## src/rtl/pb_pkg.sv

```systemverilog
// Shared opcode encodings and helpers for the pb execution unit.
package pb_pkg;

    localparam int unsigned OP_W = 4;

    localparam logic [OP_W-1:0] OP_ADD  = 4'd0;
    localparam logic [OP_W-1:0] OP_SUB  = 4'd1;
    localparam logic [OP_W-1:0] OP_AND  = 4'd2;
    localparam logic [OP_W-1:0] OP_OR   = 4'd3;
    localparam logic [OP_W-1:0] OP_XOR  = 4'd4;
    localparam logic [OP_W-1:0] OP_SHL  = 4'd5;
    localparam logic [OP_W-1:0] OP_SHR  = 4'd6;
    localparam logic [OP_W-1:0] OP_MOV  = 4'd7;
    localparam logic [OP_W-1:0] OP_MINU = 4'd8;
    localparam logic [OP_W-1:0] OP_MAXU = 4'd9;

    // Everything above MAXU retires as an error without touching the register file.
    function automatic logic op_reserved(logic [OP_W-1:0] op);
        return op > OP_MAXU;
    endfunction

endpackage

```

## src/rtl/pb_exec_unit_if.sv

```systemverilog
// Sequencer/host-facing bundle of the pb execution unit.
interface pb_exec_unit_if #(
    parameter int unsigned DATA_W = 16,
    parameter int unsigned ADDR_W = 4
);
    logic                   instr_valid;
    logic                   instr_ready;
    logic [pb_pkg::OP_W-1:0] instr_op;
    logic [ADDR_W-1:0]      instr_rd;
    logic [ADDR_W-1:0]      instr_rs1;
    logic [ADDR_W-1:0]      instr_rs2;

    logic                   ext_wr_en;
    logic                   ext_wr_ready;
    logic [ADDR_W-1:0]      ext_wr_addr;
    logic [DATA_W-1:0]      ext_wr_data;

    logic [ADDR_W-1:0]      dbg_rd_addr;
    logic [DATA_W-1:0]      dbg_rd_data;

    logic                   res_valid;
    logic [ADDR_W-1:0]      res_rd;
    logic [DATA_W-1:0]      res_data;
    logic                   res_err;
    logic                   busy;

    modport master (
        output instr_valid, instr_op, instr_rd, instr_rs1, instr_rs2,
        output ext_wr_en, ext_wr_addr, ext_wr_data, dbg_rd_addr,
        input  instr_ready, ext_wr_ready, dbg_rd_data,
        input  res_valid, res_rd, res_data, res_err, busy
    );

    modport slave (
        input  instr_valid, instr_op, instr_rd, instr_rs1, instr_rs2,
        input  ext_wr_en, ext_wr_addr, ext_wr_data, dbg_rd_addr,
        output instr_ready, ext_wr_ready, dbg_rd_data,
        output res_valid, res_rd, res_data, res_err, busy
    );

endinterface

```

## src/rtl/pb_alu_pipe.sv

```systemverilog
// Fixed-latency ALU: computes at issue, then carries {valid,rd,data,err}
// through ALU_LAT register stages so the result appears ALU_LAT cycles later.
module pb_alu_pipe
    import pb_pkg::*;
#(
    parameter int unsigned DATA_W  = 16,
    parameter int unsigned ADDR_W  = 4,
    parameter int unsigned ALU_LAT = 3
) (
    input  logic              clock,
    input  logic              reset,
    input  logic              in_valid,
    input  logic [OP_W-1:0]   in_op,
    input  logic [ADDR_W-1:0] in_rd,
    input  logic [DATA_W-1:0] in_a,
    input  logic [DATA_W-1:0] in_b,
    output logic              out_valid,
    output logic [ADDR_W-1:0] out_rd,
    output logic [DATA_W-1:0] out_data,
    output logic              out_err,
    output logic              busy
);

    localparam int unsigned SH_W = (DATA_W > 1) ? $clog2(DATA_W) : 1;

    logic [DATA_W-1:0] alu_res;
    logic              alu_err;
    logic [SH_W-1:0]   sh_amt;

    logic [ALU_LAT-1:0] vld_q;
    logic [ALU_LAT-1:0] err_q;
    logic [ADDR_W-1:0]  rd_q   [ALU_LAT];
    logic [DATA_W-1:0]  data_q [ALU_LAT];

    // Stage-0 combinational ALU; reserved opcodes yield data 0 with err set.
    always_comb begin
        alu_res = '0;
        alu_err = 1'b0;
        sh_amt  = in_b[SH_W-1:0];
        case (in_op)
            OP_ADD:  alu_res = in_a + in_b;
            OP_SUB:  alu_res = in_a - in_b;
            OP_AND:  alu_res = in_a & in_b;
            OP_OR:   alu_res = in_a | in_b;
            OP_XOR:  alu_res = in_a ^ in_b;
            OP_SHL:  alu_res = in_a << sh_amt;
            OP_SHR:  alu_res = in_a >> sh_amt;
            OP_MOV:  alu_res = in_a;
            OP_MINU: alu_res = (in_a < in_b) ? in_a : in_b;
            OP_MAXU: alu_res = (in_a < in_b) ? in_b : in_a;
            default: alu_err = 1'b1;
        endcase
    end

    // Payload is zeroed when no op enters so idle result lines read 0.
    always_ff @(posedge clock or negedge reset) begin
        if (!reset) begin
            vld_q <= '0;
            err_q <= '0;
            for (int i = 0; i < int'(ALU_LAT); i++) begin
                rd_q[i]   <= '0;
                data_q[i] <= '0;
            end
        end else begin
            vld_q[0]  <= in_valid;
            err_q[0]  <= in_valid & alu_err;
            rd_q[0]   <= in_valid ? in_rd : '0;
            data_q[0] <= in_valid ? alu_res : '0;
            for (int i = 1; i < int'(ALU_LAT); i++) begin
                vld_q[i]  <= vld_q[i-1];
                err_q[i]  <= err_q[i-1];
                rd_q[i]   <= rd_q[i-1];
                data_q[i] <= data_q[i-1];
            end
        end
    end

    assign out_valid = vld_q[ALU_LAT-1];
    assign out_err   = err_q[ALU_LAT-1];
    assign out_rd    = rd_q[ALU_LAT-1];
    assign out_data  = data_q[ALU_LAT-1];
    assign busy      = |vld_q;

endmodule

```

## src/rtl/pb_exec_unit.sv

```systemverilog
// Register file + scoreboarded issue into a fixed-latency ALU with automatic
// writeback, plus a host load port that only commits while the pipe is empty.
module pb_exec_unit
    import pb_pkg::*;
#(
    parameter int unsigned DATA_W   = 16,
    parameter int unsigned NUM_REGS = 16,
    parameter int unsigned ADDR_W   = $clog2(NUM_REGS),
    parameter int unsigned ALU_LAT  = 3
) (
    input  logic          clock,
    input  logic          reset,
    pb_exec_unit_if.slave bus
);

    localparam int unsigned DEPTH = 32'(1) << ADDR_W;

    logic [DATA_W-1:0] regs [DEPTH];
    logic [DEPTH-1:0]  pending_q;
    logic [DEPTH-1:0]  pending_nxt;

    logic              host_wr;
    logic              issue;
    logic              ret_wr;
    logic              pipe_busy;
    logic [DATA_W-1:0] rs1_data;
    logic [DATA_W-1:0] rs2_data;

    function automatic logic in_range(logic [ADDR_W-1:0] a);
        return 32'(a) < NUM_REGS;
    endfunction

    // Handshake: host load wins over issue, and both are held off during reset.
    always_comb begin
        bus.ext_wr_ready = reset && !pipe_busy && (pending_q == '0);
        host_wr          = bus.ext_wr_en && bus.ext_wr_ready;
        bus.instr_ready  = reset
                           && !pending_q[bus.instr_rs1]
                           && !pending_q[bus.instr_rs2]
                           && !pending_q[bus.instr_rd]
                           && !host_wr;
        issue            = bus.instr_valid && bus.instr_ready;
        bus.busy         = pipe_busy;
        ret_wr           = bus.res_valid && !bus.res_err && in_range(bus.res_rd);
    end

    assign rs1_data        = regs[bus.instr_rs1];
    assign rs2_data        = regs[bus.instr_rs2];
    assign bus.dbg_rd_data = regs[bus.dbg_rd_addr];

    // Retire clears before issue sets; an issuing rd can never be the retiring one.
    always_comb begin
        pending_nxt = pending_q;
        if (bus.res_valid) begin
            pending_nxt[bus.res_rd] = 1'b0;
        end
        if (issue) begin
            pending_nxt[bus.instr_rd] = 1'b1;
        end
    end

    always_ff @(posedge clock or negedge reset) begin
        if (!reset) begin
            pending_q <= '0;
        end else begin
            pending_q <= pending_nxt;
        end
    end

    // Host and writeback never coincide: host writes need an empty pipe.
    always_ff @(posedge clock or negedge reset) begin
        if (!reset) begin
            for (int i = 0; i < int'(DEPTH); i++) begin
                regs[i] <= '0;
            end
        end else if (host_wr) begin
            if (in_range(bus.ext_wr_addr)) begin
                regs[bus.ext_wr_addr] <= bus.ext_wr_data;
            end
        end else if (ret_wr) begin
            regs[bus.res_rd] <= bus.res_data;
        end
    end

    pb_alu_pipe #(
        .DATA_W  (DATA_W),
        .ADDR_W  (ADDR_W),
        .ALU_LAT (ALU_LAT)
    ) u_alu_pipe (
        .clock     (clock),
        .reset     (reset),
        .in_valid  (issue),
        .in_op     (bus.instr_op),
        .in_rd     (bus.instr_rd),
        .in_a      (rs1_data),
        .in_b      (rs2_data),
        .out_valid (bus.res_valid),
        .out_rd    (bus.res_rd),
        .out_data  (bus.res_data),
        .out_err   (bus.res_err),
        .busy      (pipe_busy)
    );

endmodule
```

## src/flat_wrapper.sv

```systemverilog
// flat-port wrapper written by rule: the top's interface ports become plain ports
module pb_exec_unit_flat import pb_pkg::*;
#(
    parameter int unsigned DATA_W   = 16,
    parameter int unsigned NUM_REGS = 16,
    parameter int unsigned ADDR_W   = $clog2(NUM_REGS),
    parameter int unsigned ALU_LAT  = 3
)
  (clock, reset, bus_instr_valid, bus_instr_op, bus_instr_rd, bus_instr_rs1, bus_instr_rs2, bus_ext_wr_en, bus_ext_wr_addr, bus_ext_wr_data, bus_dbg_rd_addr, bus_instr_ready, bus_ext_wr_ready, bus_dbg_rd_data, bus_res_valid, bus_res_rd, bus_res_data, bus_res_err, bus_busy);
  pb_exec_unit_if #(.DATA_W(DATA_W), .ADDR_W(ADDR_W)) bus_i ();
  input  logic clock;
  input  logic reset;
  input wire logic [$bits(bus_i.instr_valid)-1:0] bus_instr_valid;
  input wire logic [$bits(bus_i.instr_op)-1:0] bus_instr_op;
  input wire logic [$bits(bus_i.instr_rd)-1:0] bus_instr_rd;
  input wire logic [$bits(bus_i.instr_rs1)-1:0] bus_instr_rs1;
  input wire logic [$bits(bus_i.instr_rs2)-1:0] bus_instr_rs2;
  input wire logic [$bits(bus_i.ext_wr_en)-1:0] bus_ext_wr_en;
  input wire logic [$bits(bus_i.ext_wr_addr)-1:0] bus_ext_wr_addr;
  input wire logic [$bits(bus_i.ext_wr_data)-1:0] bus_ext_wr_data;
  input wire logic [$bits(bus_i.dbg_rd_addr)-1:0] bus_dbg_rd_addr;
  output wire logic [$bits(bus_i.instr_ready)-1:0] bus_instr_ready;
  output wire logic [$bits(bus_i.ext_wr_ready)-1:0] bus_ext_wr_ready;
  output wire logic [$bits(bus_i.dbg_rd_data)-1:0] bus_dbg_rd_data;
  output wire logic [$bits(bus_i.res_valid)-1:0] bus_res_valid;
  output wire logic [$bits(bus_i.res_rd)-1:0] bus_res_rd;
  output wire logic [$bits(bus_i.res_data)-1:0] bus_res_data;
  output wire logic [$bits(bus_i.res_err)-1:0] bus_res_err;
  output wire logic [$bits(bus_i.busy)-1:0] bus_busy;
  assign bus_i.instr_valid = bus_instr_valid;
  assign bus_i.instr_op = bus_instr_op;
  assign bus_i.instr_rd = bus_instr_rd;
  assign bus_i.instr_rs1 = bus_instr_rs1;
  assign bus_i.instr_rs2 = bus_instr_rs2;
  assign bus_i.ext_wr_en = bus_ext_wr_en;
  assign bus_i.ext_wr_addr = bus_ext_wr_addr;
  assign bus_i.ext_wr_data = bus_ext_wr_data;
  assign bus_i.dbg_rd_addr = bus_dbg_rd_addr;
  assign bus_instr_ready = bus_i.instr_ready;
  assign bus_ext_wr_ready = bus_i.ext_wr_ready;
  assign bus_dbg_rd_data = bus_i.dbg_rd_data;
  assign bus_res_valid = bus_i.res_valid;
  assign bus_res_rd = bus_i.res_rd;
  assign bus_res_data = bus_i.res_data;
  assign bus_res_err = bus_i.res_err;
  assign bus_busy = bus_i.busy;
  pb_exec_unit #(.DATA_W(DATA_W), .NUM_REGS(NUM_REGS), .ADDR_W(ADDR_W), .ALU_LAT(ALU_LAT)) u_core (.clock(clock), .reset(reset), .bus(bus_i));
endmodule
```

## config.mk

```make
export PLATFORM = asap7
export DESIGN_NAME = pb_exec_unit_flat
export DESIGN_NICKNAME = d
export VERILOG_FILES = /design/src/rtl/pb_pkg.sv /design/src/rtl/pb_exec_unit_if.sv /design/src/rtl/pb_alu_pipe.sv /design/src/rtl/pb_exec_unit.sv /design/src/flat_wrapper.sv
export SDC_FILE = /design/constraint.sdc
export NUM_CORES = 1
export LEC_CHECK = 0
export BUFFER_PORTS_ARGS = -buffer_cell BUFx4_ASAP7_75t_R
export CAP_MARGIN = 15
export CORE_ASPECT_RATIO = 1.25
export CORE_MARGIN = 1.5
export CORE_UTILIZATION = 38
export CORNER = TC
export CTS_CLUSTER_SIZE = 16
export DETAILED_ROUTE_END_ITERATION = 8
export PLACE_DENSITY = 0.61
export SYNTH_ARGS = -nofsm -noshare
export SYNTH_HDL_FRONTEND = slang
export SYNTH_HIERARCHICAL = 1
export SYNTH_MINIMUM_KEEP_SIZE = 0
export SYNTH_SLANG_ARGS = --single-unit
```

## constraint.sdc

```tcl
# times in ps, capacitances in fF
create_clock -name clock -period 930 [get_ports clock]
set_input_delay 186 -clock clock [delete_from_list [all_inputs] [get_ports clock]]
set_output_delay 186 -clock clock [all_outputs]
set_load 10 [all_outputs]
```

==> Word-level counts from Yosys, hierarchy flattened <==
Cells that the tools add are included.
{ "word_totals": {"ff_bits": 338, "inputBits": 44, "output_inout_bits": 41, "elab_cells": 123} }
{ "classes": {"add_sub_neg": 2, "order_cmp": 14, "n_eq_ne": 9, "shift": 2, "muxes": 35, "n_bitwise": 12, "n_reduce_logical": 24} }
{ "ops": {"columns": ["operator", "count"], "rows": [
  ["bitwise mux 256 bit", 2],
  ["two-way mux 256 bit", 2],
  ["two-way mux 16 bit", 13],
  ["binary-select mux 16 bit (select 4 bit)", 3],
  ["one-hot mux 16 bit (10 select lines)", 1],
  ["demux 16 bit (select 4 bit)", 2],
  ["bitwise AND 16 bit", 2],
  ["bitwise OR 16 bit", 2],
  ["greater-or-equal comparator 5 bit (second input constant)", 5],
  ["NOT 4 -> 5 bit", 5],
  ["less-than comparator 4 x 5 -> 1 bit (second input constant)", 4],
  ["adder 16 bit", 1],
  ["equality test 4 x 3 -> 1 bit (second input constant)", 4],
  ["logical NOT 16 bit", 1],
  ["less-than comparator 16 bit", 1],
  ["NOT 16 bit", 1],
  ["<< shifter 16 x 4 -> 16 bit", 1],
  ["right shift 16 x 4 -> 16 bit", 1],
  ["subtractor 16 bit", 1],
  ["bitwise XOR 16 bit", 1],
  ["logical AND 1 bit", 13],
  ["binary-select mux 1 bit (select 4 bit)", 3],
  ["less-than comparator 5 x 1 -> 1 bit (second input constant)", 2],
  ["OR reduction 10 bit", 1],
  ["12 further kinds", 26]
]} }

==> Longest topological paths before layout <==
Gate-level depths: netlist of the first run.
{ "logic_depth": {"word_depth": 9, "depth_mapped": 24, "mapped_depth_nobuf": 17} }

==> Hierarchy <==
Netlist of the first run, hierarchy kept.
{ "modules_own_cells": {"columns": ["mod", "n_inst", "cells_per_inst", "area_per_inst_um2", "seq_area_each_um2"], "rows": [
  ["pb_exec_unit", 1, 2560, 324.420, 103.110],
  ["pb_alu_pipe", 1, 804, 95.893, 25.019]
]} }

==> Worst setup path after synthesis of the first run <==
Ideal clock, no wire load.
{ "synth_timing": {"kind": "input-to-reg", "from": "input bus_instr_rs2[0]", "to": "register u_core/u_alu_pipe/data_q[41] (netlist name)", "setup_time_ps": 8.8, "arrival_time_ps": 857.8, "path_slack_ps": 63.4, "cell_stages": 24, "path_buffers": 9, "path_cell_list": "BUFx2 -> BUFx2 -> BUFx2 -> BUFx2 -> OA211x2 -> OR3x1 -> OA211x2 -> AO21x1 -> BUFx2 -> BUFx2 -> BUFx2 -> AND2x2 -> FAx1 -> OR2x2 -> OA211x2 -> OAI21x1 -> AOI21x1 -> AO31x2 -> BUFx6f -> NOR2x1 -> AO21x2 -> BUFx6f -> AO32x1 -> OA31x2"} }
{ "synth_between": {"elab_chain_cells": 8, "word_cells_on_any_way": 23, "cone_classes": "add/sub (2); order compare (1); shift (2); mux (9); bitwise (4); reduce/logical (5)"} }
{ "synth_rtl": {"columns": ["element", "line", "rtl"], "rows": [
  ["from (decl)", "flat_wrapper.sv:17", "input wire logic [$bits(bus_i.instr_rs2)-1:0] bus_instr_rs2;"],
  ["NOT 4 -> 5 bit (implied by the code) *", "pb_exec_unit.sv:48", "assign rs2_data = regs[bus.instr_rs2];"],
  ["binary-select mux 16 bit (select 4 bit) *", "pb_exec_unit.sv:48", null],
  ["two-way mux 16 bit (implied by the code) * (2 in series)", "pb_exec_unit.sv:48", null],
  ["net u_core.rs2_data[0]", "pb_exec_unit.sv:27", "logic [DATA_W-1:0] rs2_data;"],
  ["less-than comparator 16 bit", "pb_alu_pipe.sv:49, pb_alu_pipe.sv:50", null],
  ["two-way mux 16 bit (on tied branches)", "pb_alu_pipe.sv:50, pb_alu_pipe.sv:49", null],
  ["one-hot mux 16 bit (10 select lines) *", "pb_alu_pipe.sv:40", "case (in_op)"],
  ["two-way mux 16 bit *", "pb_alu_pipe.sv:68", "data_q[0] <= in_valid ? alu_res : '0;"],
  ["to (signal, indexed assignment)", "pb_alu_pipe.sv:73", "data_q[i] <= data_q[i-1];"],
  ["to (decl)", "pb_alu_pipe.sv:33", "logic [DATA_W-1:0] data_q [ALU_LAT];"]
]} }
The timed path passes the listed nets; every way through them passes the cells marked *. The select of a mux whose other input is x is not followed.
A chain may end at the register's enable or synchronous reset.

==> Worst setup path in the final report of the first run <==
{ "layout_timing": {"from": "input bus_instr_rs1[0]", "to": "register u_core/u_alu_pipe/data_q[39] (netlist name)"} }
{ "layout_between": {"word_cells_on_any_way": 24, "cone_classes": "add/sub (2); order compare (1); shift (2); mux (9); bitwise (4); reduce/logical (6)"} }
{ "layout_lines": {"columns": ["element", "line", "rtl"], "rows": [
  ["from (decl)", "flat_wrapper.sv:16", "input wire logic [$bits(bus_i.instr_rs1)-1:0] bus_instr_rs1;"],
  ["NOT 4 -> 5 bit (implied by the code) *", "pb_exec_unit.sv:47", "assign rs1_data = regs[bus.instr_rs1];"],
  ["binary-select mux 16 bit (select 4 bit) *", "pb_exec_unit.sv:47", null],
  ["two-way mux 16 bit (implied by the code) * (2 in series)", "pb_exec_unit.sv:47", null],
  ["net u_core.rs1_data[0]", "pb_exec_unit.sv:26", "logic [DATA_W-1:0] rs1_data;"],
  ["less-than comparator 16 bit", "pb_alu_pipe.sv:49, pb_alu_pipe.sv:50", null],
  ["two-way mux 16 bit (on tied branches)", "pb_alu_pipe.sv:50, pb_alu_pipe.sv:49", null],
  ["one-hot mux 16 bit (10 select lines) *", "pb_alu_pipe.sv:40", null],
  ["two-way mux 16 bit *", "pb_alu_pipe.sv:68", null]
]} }
Marks and branches as above.

==> results.cfg, run 1 <==
[worst_setup_path]
setup.worst_path.end = u_core/u_alu_pipe/data_q[39]
r2r-end = u_core/u_alu_pipe/data_q[39]
r2r-start = u_core/regs[64]
path_cells = BUFx5 > INVx1 > OA211x2 > AO21x1 > OA211x2 > AO21x1 > INVx1 > AND2x2 > FAx1 > OR2x2 > OA211x2 > OAI21x1 > AOI21x1 > AO31x2 > NOR2x1 > AO21x1 > BUFx3 > AO221x1 > OA21x2
crit_start = bus_instr_rs1[0]
regToRegSetupSlack_ps = 278
reg2regPathDepth = 18
startpoint_type = input pin
crit_path_end_kind = flop
path_max_fanout = 35
required_ps = 1005
worst-setup-path-type = in -> reg
cpMaxStageDelayCell = INVx1
worstPathArrival_ps = 860
critical_path.max_stage_delay_ps = 74

[clocking]
cts_root_buffer = BUFx8
insertion_delay_ps = 101
clk_pin_slew_ps = 14
cts_hold_buf = 0
cts_made_buffers = 25
clk_path_buf_depth = 3
cts_tree = done
post_cts.repair.setup_buffers = 0
htreeDepth = 1
post_cts_resized = 0
cts_num_sinks = 338

[drt]
antenna_left = 0
drc = 0
via_per_inst = 9.447
drtIter0Drc = 1289
avgRoutedWirePerCell_um = 3.849
drt-total-wl_um = 14900
firstDrtPassIters = 4
vias = 36559

[finish]
final_area_um2 = 440.0
area_growth_syn_to_layout_pct = 4.680
layout.nets = 3571
diodes = 0
final.fill_count = 5648
drive_above_1_share = 0.2728

[sta]
grt_setup_unrepaired = false
tightest_slew_ps = 289.6
setup_violations = 0
finalHoldViolCount = 0
finalCriticalPeriod_ps = 784.8
max_freq_mhz = 1274
slew_headroom = 0.09492
timing.final.crit_share = 0.8438
slew_viol_final = 0
fin_tns_setup_ps = 0
fin_worst_skew_ps = 11.48

[die]
initial_core_util = 0.3826
core_um2 = 1099
dieHeight_um = 40.18
dieWidth_um = 32.75
fp-row-count = 137
dieArea_um2 = 1316
pin_count = 85

[yosys]
synth_area_leader_cell = DFFASRHQNx1
synth_ff_type = DFFASRHQNx1
synth_area_um2 = 420.3
ys_top_cells_by_area = DFFASRHQNx1 (30%), OA211x2 (11%), NOR2x1 (8.3%)
synth.distinct_cells = 49
synth_top_area_share = 0.3048
yosysWarnings = 34
ys_async_sr_fraction = 1.000
ys_seq_area_frac = 0.3048
syn_avg_cell_area_um2 = 0.1249
syn_inst = 3364
synth-seq-cells = 338
yosysMostFrequentCell = NOR2x1
synth_common_cells = NOR2x1 (399), OA211x2 (385), AO21x1 (359), NAND2x1 (357), DFFASRHQNx1 (338)

[placed_design]
place.gp.congestion = 0.6241
dp_hpwl_um = 9617
port_buffers = 84
placed_area_um2 = 431.4

[power_and_ir_drop]
leakagePower_nw = 298.8
ir_drop_uv = 2060
p_per_area_nw_per_um2 = 4507

[global_route]
grt_pass1_wl_um = 20280
grt-ovfl-total = 0
track_usage = 0.1290
busiest_layer = M2
grt_pass1_vias = 29835
m2_usage = 0.2810
use_m3 = 0.2683
gr-usage-m4 = 0.04169
grt_max_degree = 161

[run]
drv_cap = 0

[hold_path]
hold_class = reg -> reg

[status]
status = finished, final reports clean
==> cell usage in the layout, fill, tap and decap left out, drive strengths merged, types with 13 or more instances in the layout <==
master     count
AND2          98
AND3          50
AND5          17
AO21         360
AO221        281
AO32          36
AOI21         18
BUF          181
DFFASRHQN    338
INV          289
MAJ           21
NAND2        357
NOR2         399
OA21         104
OA211        385
OAI21         13
OR2           15
OR3          112
TIEHI        338
XNOR2         17
==> how the worst min path moves through the flow <==
| stage | depth (start not counted) | slack [ps] | startpoint | end |
|---|---|---|---|---|
| finish | 1 | 42 | u_core/u_alu_pipe/data_q[30] | u_core/u_alu_pipe/out_data[14] |
| global placement | 1 | 47 | u_core/u_alu_pipe/data_q[25] | u_core/u_alu_pipe/out_data[9] |
| floorplan | 1 | 47 | u_core/u_alu_pipe/data_q[32] | u_core/u_alu_pipe/data_q[16] |
| detailed placement | 1 | 47 | u_core/u_alu_pipe/data_q[40] | u_core/u_alu_pipe/data_q[24] |
| CTS | 1 | 41 | u_core/u_alu_pipe/data_q[21] | u_core/u_alu_pipe/out_data[5] |
| global route | 1 | 44 | u_core/u_alu_pipe/data_q[30] | u_core/u_alu_pipe/out_data[14] |
==> metal layers <==
metal	routed length, um	part of all wire	up-vias
M7	0	0	-
M6	1	0.000067	0
M5	669	0.045	6
M4	2246	0.15	403
M3	7312	0.49	3482
M2	4669	0.31	20597
M1	-	-	12071
==> layout make-up <==
class                           instances  area [um2]  share of cell area
Sequential cell                       338       128.1              0.2912
Clock buffer                           27       7.932             0.01803
Tie cell                              338       14.78             0.03360
Multi-Input combinational cell       2381       250.2              0.5687
Clock inverter                          2      0.1750           0.0003977
Timing Repair Buffer                  154       16.17             0.03675
Tap cell                              343       10.00             0.02273
Inverter                              287       12.55             0.02853
==> kinds of logic (layout without fill, tap and decap cells) <==
group	count (synthesis)	in the layout	synth area share
AOI/OAI and AO/OA	1259	1259	0.3514
and+or+nand+nor	1072	1072	0.2260
buffers and inverters	643	470	0.09969
DFF	338	338	0.3048
xor gates and xnor gates	27	27	0.01034
adders and majority gates	23	23	0.007527
other	2	338	0.0002081
==> state kept, by name (all words and copies together) (netlist names) <==
register / flops
u_core/regs: 256
u_core/pending_q: 16
u_core/u_alu_pipe/out_data: 16
u_core/u_alu_pipe/out_rd: 4
u_core/u_alu_pipe/err_q: 3
u_core/u_alu_pipe/vld_q: 3
u_core/u_alu_pipe/data_q: 32
u_core/u_alu_pipe/rd_q: 8
==> critical path, delay by kind of cell <==
| family | cells | cell delay [ps] |
|---|---|---|
| AOI/OAI and AO/OA | 11 | 376 |
| adders and majority gates | 1 | 28 |
| buffers and inverters | 4 | 170 |
| and+or+nand+nor | 3 | 79 |
==> power breakdown <==
group / switching (mW) / internal (mW)
combinational: 0.451 / 0.480
sequential: 0.146 / 0.562
clock: 0.163 / 0.181
==> through the flow <==
stage	worst slack, ps	instances	power [mW]	utilization	hold WS (ps)
after floorplan	63.39	3700	1.504	-	46.63
after global placement	64.98	3840	1.626	0.3927	46.61
after detailed placement	64.74	3840	1.628	0.3927	46.92
after CTS	168.2	3869	1.969	0.4001	40.90
after global routing	139.0	3870	2.037	0.4005	43.54
final	145.2	3870	1.983	0.4005	41.88
Note: power is estimated with default switching activity, not from simulation.
==> inputs of run 2 (changes only) <==
--- a/config.mk
+++ b/config.mk
@@ -5,6 +5,7 @@
 export SDC_FILE = /design/constraint.sdc
 export NUM_CORES = 1
 export LEC_CHECK = 0
+export ABC_AREA = 1
 export BUFFER_PORTS_ARGS = -buffer_cell BUFx4_ASAP7_75t_R
 export CAP_MARGIN = 15
 export CORE_ASPECT_RATIO = 1.25
==> constraint.sdc (replaced) <==
# times in ps, capacitances in fF
create_clock -name clock -period 800 [get_ports clock]
set_input_delay 160 -clock clock [delete_from_list [all_inputs] [get_ports clock]]
set_output_delay 160 -clock clock [all_outputs]
set_load 10 [all_outputs]
==> results.cfg, run 2 <==
[status]
status = finished with violations
violations = slew limit

[clocking]
clk_pin_slew_ps = 14
htreeDepth = 1
cts_hold_buf = 0
clk_path_buf_depth = 3
post_cts_resized = 0
insertion_delay_ps = 106
cts_num_sinks = 338
cts_root_buffer = BUFx8
cts_made_buffers = 25
cts_tree = done
post_cts.repair.setup_buffers = 0

[worst_setup_path]
required_ps = 874
reg2regPathDepth = 17
path_cells = BUFx4 > INVx2 > BUFx6f > AO21x1 > AO21x1 > NAND2x1 > OA21x2 > AO32x1 > XNOR2x2 > NAND2x2 > NOR2x2 > NAND2x2 > AOI21x1 > NOR2x2 > NOR2x1 > AOI211x1 > NOR2x1 > AOI21x1
regToRegSetupSlack_ps = 210
worstPathArrival_ps = 764
path_max_fanout = 40
critical_path.max_stage_delay_ps = 63
cpMaxStageDelayCell = XNOR2x2
r2r-start = u_core/regs[48]
startpoint_type = input pin
crit_path_end_kind = flop
r2r-end = u_core/u_alu_pipe/data_q[32]
worst-setup-path-type = in -> reg

[run]
drv_cap = 0

[hold_path]
min-delay-start = u_core/u_alu_pipe/data_q[36]
whs_endpoint = u_core/u_alu_pipe/data_q[20]
hold_class = reg -> reg
hold_path_depth = 1

[yosys]
synth-xor-area-share = 0.009364
synth-seq-cells = 338
syn_inst = 4353
yosysWarnings = 34
ys_top_cells_by_area = DFFASRHQNx1 (25%), OAI21x1 (14%), OA21x2 (12%)
syn_avg_cell_area_um2 = 0.1180
ys_seq_area_frac = 0.2494
synth_common_cells = OAI21x1 (628), OA21x2 (591), INVx1 (464), AOI21x1 (403), BUFx2 (392)
synth_area_leader_cell = DFFASRHQNx1
synthSimpleGateAreaFrac = 0.1427
synth.distinct_cells = 41
yosysMostFrequentCell = OAI21x1
synth_comb_area_leader = compound AO/OA/AOI/OAI gates
synth_area_um2 = 513.8
synth_ff_type = DFFASRHQNx1
synth_adder_area_share = 0.001050
ys_async_sr_fraction = 1.000
synth_top_area_share = 0.2494
synth_compound_area_frac = 0.4821

[finish]
mostFrequentLayoutCell = OAI21x1
area_growth_syn_to_layout_pct = 3.093
layout.nets = 4490
layout_common_cells = OAI21x1 (628), OA21x2 (591), INVx1 (457)
largest_reg_flops = 256
diodes = 0
final.fill_count = 6751
final_area_um2 = 529.7
largest-register = u_core/regs
reg_top3 = u_core/regs (256), u_core/u_alu_pipe/data_q (32)
drive_above_1_share = 0.2762

[die]
dieArea_um2 = 1583
dieHeight_um = 44.11
pin_count = 85
fp-row-count = 151
initial_core_util = 0.3838
dieWidth_um = 35.89
core_um2 = 1339

[sta]
slew_headroom = -0.1120
fin_tns_setup_ps = 0
setup_violations = 0
fin_worst_skew_ps = 14.01
max_freq_mhz = 1448
slew_viol_final = 59
finalHoldViolCount = 0
timing.final.crit_share = 0.8631
grt_setup_unrepaired = false
finalCriticalPeriod_ps = 690.5
tightest_slew_ps = 355.8

[power_and_ir_drop]
p_per_area_nw_per_um2 = 2201
ir_drop_uv = 2700
leakagePower_nw = 437.5

[drt]
vias = 44245
drt-total-wl_um = 18290
firstDrtPassIters = 4
antenna_left = 0
via_per_inst = 9.166
drc = 0
drtIter0Drc = 937
avgRoutedWirePerCell_um = 3.788

[placed_design]
port_buffers = 84
placed_area_um2 = 520.4
place.gp.congestion = 0.6527
dp_hpwl_um = 13160

[global_route]
grt_pass1_vias = 36754
grt-ovfl-total = 0
track_usage = 0.1335
grt_pass1_wl_um = 25360
grt_max_degree = 143
[run 2: cell count changes in the layout (fill, tap and decap cells not counted), moves of 127 or more]
cell and change:
AO221x1 -180, AOI21x1 +385, INVx1 +170, NAND2x1 -137
NOR2x1 -236, OA211x2 -127, OA21x2 +487, OAI21x1 +615
[run 2: routing by layer]
layer / global-route usage / wire [um] / part of all wire
M6: 0 / 1 / 0.000055
M7: 0.0006614 / 10 / 0.00055
M5: 0.04954 / 1108 / 0.061
M3: 0.2927 / 9543 / 0.52
M4: 0.03307 / 2149 / 0.12
M2: 0.2709 / 5472 / 0.30
[run 2: worst max path at each step]
stage                                  start                      endpoint  cells past startpoint
final                       bus_instr_rs2[1]  u_core/u_alu_pipe/data_q[37]                     18
after global routing        bus_instr_rs2[0]  u_core/u_alu_pipe/data_q[42]                     21
after CTS                 bus_dbg_rd_addr[0]           bus_dbg_rd_data[14]                      8
after detailed placement    bus_instr_rs2[0]  u_core/u_alu_pipe/data_q[35]                     18
after global placement      bus_instr_rs2[0]  u_core/u_alu_pipe/data_q[36]                     18
after floorplan             bus_instr_rs2[1]  u_core/u_alu_pipe/data_q[41]                     22
[run 2: where the power goes]
group / switching (mW) / internal, mW
combinational: 0.302 / 0.160
sequential: 0.00236 / 0.279
clock: 0.201 / 0.220
total: 0.505 / 0.660
[run 2: logic make-up (layout without fill, tap and decap cells)]
| logic type | Yosys count | after routing |
|---|---|---|
| buffers and inverters | 930 | 690 |
| xor gates and xnor gates | 30 | 30 |
| and+or+nand+nor | 786 | 786 |
| DFF | 338 | 338 |
| adders and majority gates | 3 | 3 |
| other | 2 | 338 |
| AOI/OAI and AO/OA | 2264 | 2264 |
[run 2: worst max-delay path, delay by kind of cell]
| kind | cells | cell delay [ps] |
|---|---|---|
| compound gates | 7 | 194 |
| xor+xnor | 1 | 63 |
| buf+inv | 3 | 105 |
| simple gates | 7 | 185 |
[run 2: stage by stage]
step / setup WS [ps] / util / cells / hold WS, ps / power, mW
after floorplan: 100.1 / - / 4689 / 46.63 / 0.6710
after global placement: 39.01 / 0.3888 / 4794 / 46.64 / 0.7424
after detailed placement: 35.37 / 0.3888 / 4794 / 47.11 / 0.7431
after CTS: 132.0 / 0.3954 / 4826 / 38.04 / 1.159
after global routing: 105.8 / 0.3957 / 4827 / 40.34 / 1.194
final: 109.5 / 0.3957 / 4827 / 40.42 / 1.166
[run 2: layout make-up]
class	instances	area [um2]	area share
Tap cell	378	11.02	0.02081
Inverter	470	20.83	0.03933
Tie cell	338	14.78	0.02791
Sequential cell	338	128.1	0.2419
Multi-Input combinational cell	3083	326.4	0.6162
Clock inverter	2	0.5249	0.0009909
Clock buffer	30	8.281	0.01563
Timing Repair Buffer	188	19.70	0.03719
==> inputs of run 3 (changes only) <==
--- a/config.mk
+++ b/config.mk
@@ -15,6 +15,7 @@
 export CTS_CLUSTER_SIZE = 16
 export DETAILED_ROUTE_END_ITERATION = 8
 export PLACE_DENSITY = 0.61
+export RECOVER_POWER = 25
 export SYNTH_ARGS = -nofsm -noshare
 export SYNTH_HDL_FRONTEND = slang
 export SYNTH_HIERARCHICAL = 1
==> results.cfg, run 3 (synthesis gave the netlist of run 2 again) <==
[status]
status = finished with violations
violations = capacitance limit, slew limit

[finish]
largest-register = u_core/regs
area_growth_syn_to_layout_pct = 3.048
largest_reg_flops = 256
final_area_um2 = 529.5
layout_common_cells = OAI21x1 (628), OA21x2 (591), INVx1 (457)
drive_above_1_share = 0.2762
diodes = 0
final_util = 0.3955
layout.nets = 4490
reg_top3 = u_core/regs (256), u_core/u_alu_pipe/data_q (32)
mostFrequentLayoutCell = OAI21x1

[die]
initial_core_util = 0.3838
dieWidth_um = 35.89
dieHeight_um = 44.11
fp-row-count = 151
core_um2 = 1339
pin_count = 85
dieArea_um2 = 1583

[placed_design]
place.gp.congestion = 0.6527
dp_hpwl_um = 13160
pre_cts_slack_ps = 35.37
port_buffers = 84
placed_area_um2 = 520.4

[worst_setup_path]
cpMaxStageDelayCell = BUFx2
critical_path.max_stage_delay_ps = 86
crit_path_end_kind = primary output
required_ps = 640
worstPathArrival_ps = 545
path_cells = BUFx2 > INVx1 > NOR2x1 > AND3x1 > NAND2x1 > OAI21x1 > NOR3x1 > AND2x2 > BUFx4
regToRegSetupSlack_ps = 210
cp_num_buf_inv = 3
path_max_fanout = 51
worst-setup-path-type = in -> out
startpoint_type = input pin
critPathTopFamily = buffers and inverters

[global_route]
grt-ovfl-total = 0
track_usage = 0.1335
grt_pass1_wl_um = 25360
grt_max_degree = 143
grt_pass1_vias = 36754

[power_and_ir_drop]
power.share.sequential = 0.242
leakagePower_nw = 437.1
clockPowerShare = 0.361
p_per_area_nw_per_um2 = 2201
p_sw_frac = 0.4338
power_mw = 1.165
combPwrFrac = 0.397
p_switching_uw = 505.5
ir_drop_uv = 2701
p_int_uw = 659.5

[clocking]
post_cts.repair.setup_buffers = 0
cts_root_buffer = BUFx8
cts_made_buffers = 25
clk_pin_slew_ps = 14
cts_num_sinks = 338
cts_tree = done
htreeDepth = 1
clk_path_buf_depth = 3
cts_hold_buf = 0
post_cts_resized = 0
insertion_delay_ps = 106

[sta]
fin_tns_setup_ps = 0
setup_violations = 0
slew_viol_final = 170
grt_setup_unrepaired = false
finalHoldViolCount = 0
max_freq_mhz = 1418
tightest_slew_ps = 560.9
fin_worst_skew_ps = 14.01
finalCriticalPeriod_ps = 705.2
timing.final.ws_setup_ps = 94.77
slew_headroom = -0.7527
timing.final.crit_share = 0.8815

[hold_path]
hold_class = reg -> reg

[drt]
antenna_left = 0
drc = 0
drtIter0Drc = 941
vias = 44260
avgRoutedWirePerCell_um = 3.790
firstDrtPassIters = 4
drt-total-wl_um = 18290
via_per_inst = 9.169

[run]
drv_cap = 1
[run 3: changes by cell type in the layout (fill, tap and decap cells not counted)]
cell,before,now
BUFx10,5,4
BUFx2,2,6
BUFx3,79,77
BUFx6f,21,20
[run 3: cell type report]
cell class,count,area (um2)
Clock inverter,2,0.5249
Tap cell,378,11.02
Sequential cell,338,128.1
Timing Repair Buffer,188,19.46
Multi-Input combinational cell,3083,326.4
Fill cell,6751,809.1
Inverter,470,20.83
Clock buffer,30,8.281
Tie cell,338,14.78
[run 3: per-stage QoR]
step	hold WS, ps	std cells
after global placement	46.64	4794
after floorplan	46.63	4689
after CTS	38.04	4826
after global routing	40.34	4827
final	40.42	4827
after detailed placement	47.11	4794
[run 3: worst paths after layout]
kind / startpoint / depth (start not counted) / to
min in group asynchronous: reset / 1 / u_core/regs[164]
worst min-delay path: u_core/u_alu_pipe/data_q[36] / 1 / u_core/u_alu_pipe/data_q[20]
worst min register to register: u_core/u_alu_pipe/data_q[36] / 1 / u_core/u_alu_pipe/data_q[20]
worst max-delay path: reset / 9 / bus_instr_ready
worst max register to register: u_core/regs[48] / 17 / u_core/u_alu_pipe/data_q[32]
max in group asynchronous: reset / 2 / u_core/regs[229]
[run 3: power by group through the flow]
stage,logic (mW),clock network (mW),registers (mW)
CTS,0.455,0.422,0.282
global route,0.475,0.437,0.282
floorplan,0.383,0,0.288
finish,0.462,0.421,0.282
detailed placement,0.454,0,0.289
global placement,0.454,0,0.289
[run 3: metal layers]
layer	global-route usage	wire, um	part of all wire
M2	0.2709	5475	0.30
M3	0.2927	9543	0.52
M4	0.03307	2154	0.12
M5	0.04954	1108	0.061
M6	0	1	0.000055
M7	0.0006614	10	0.00055
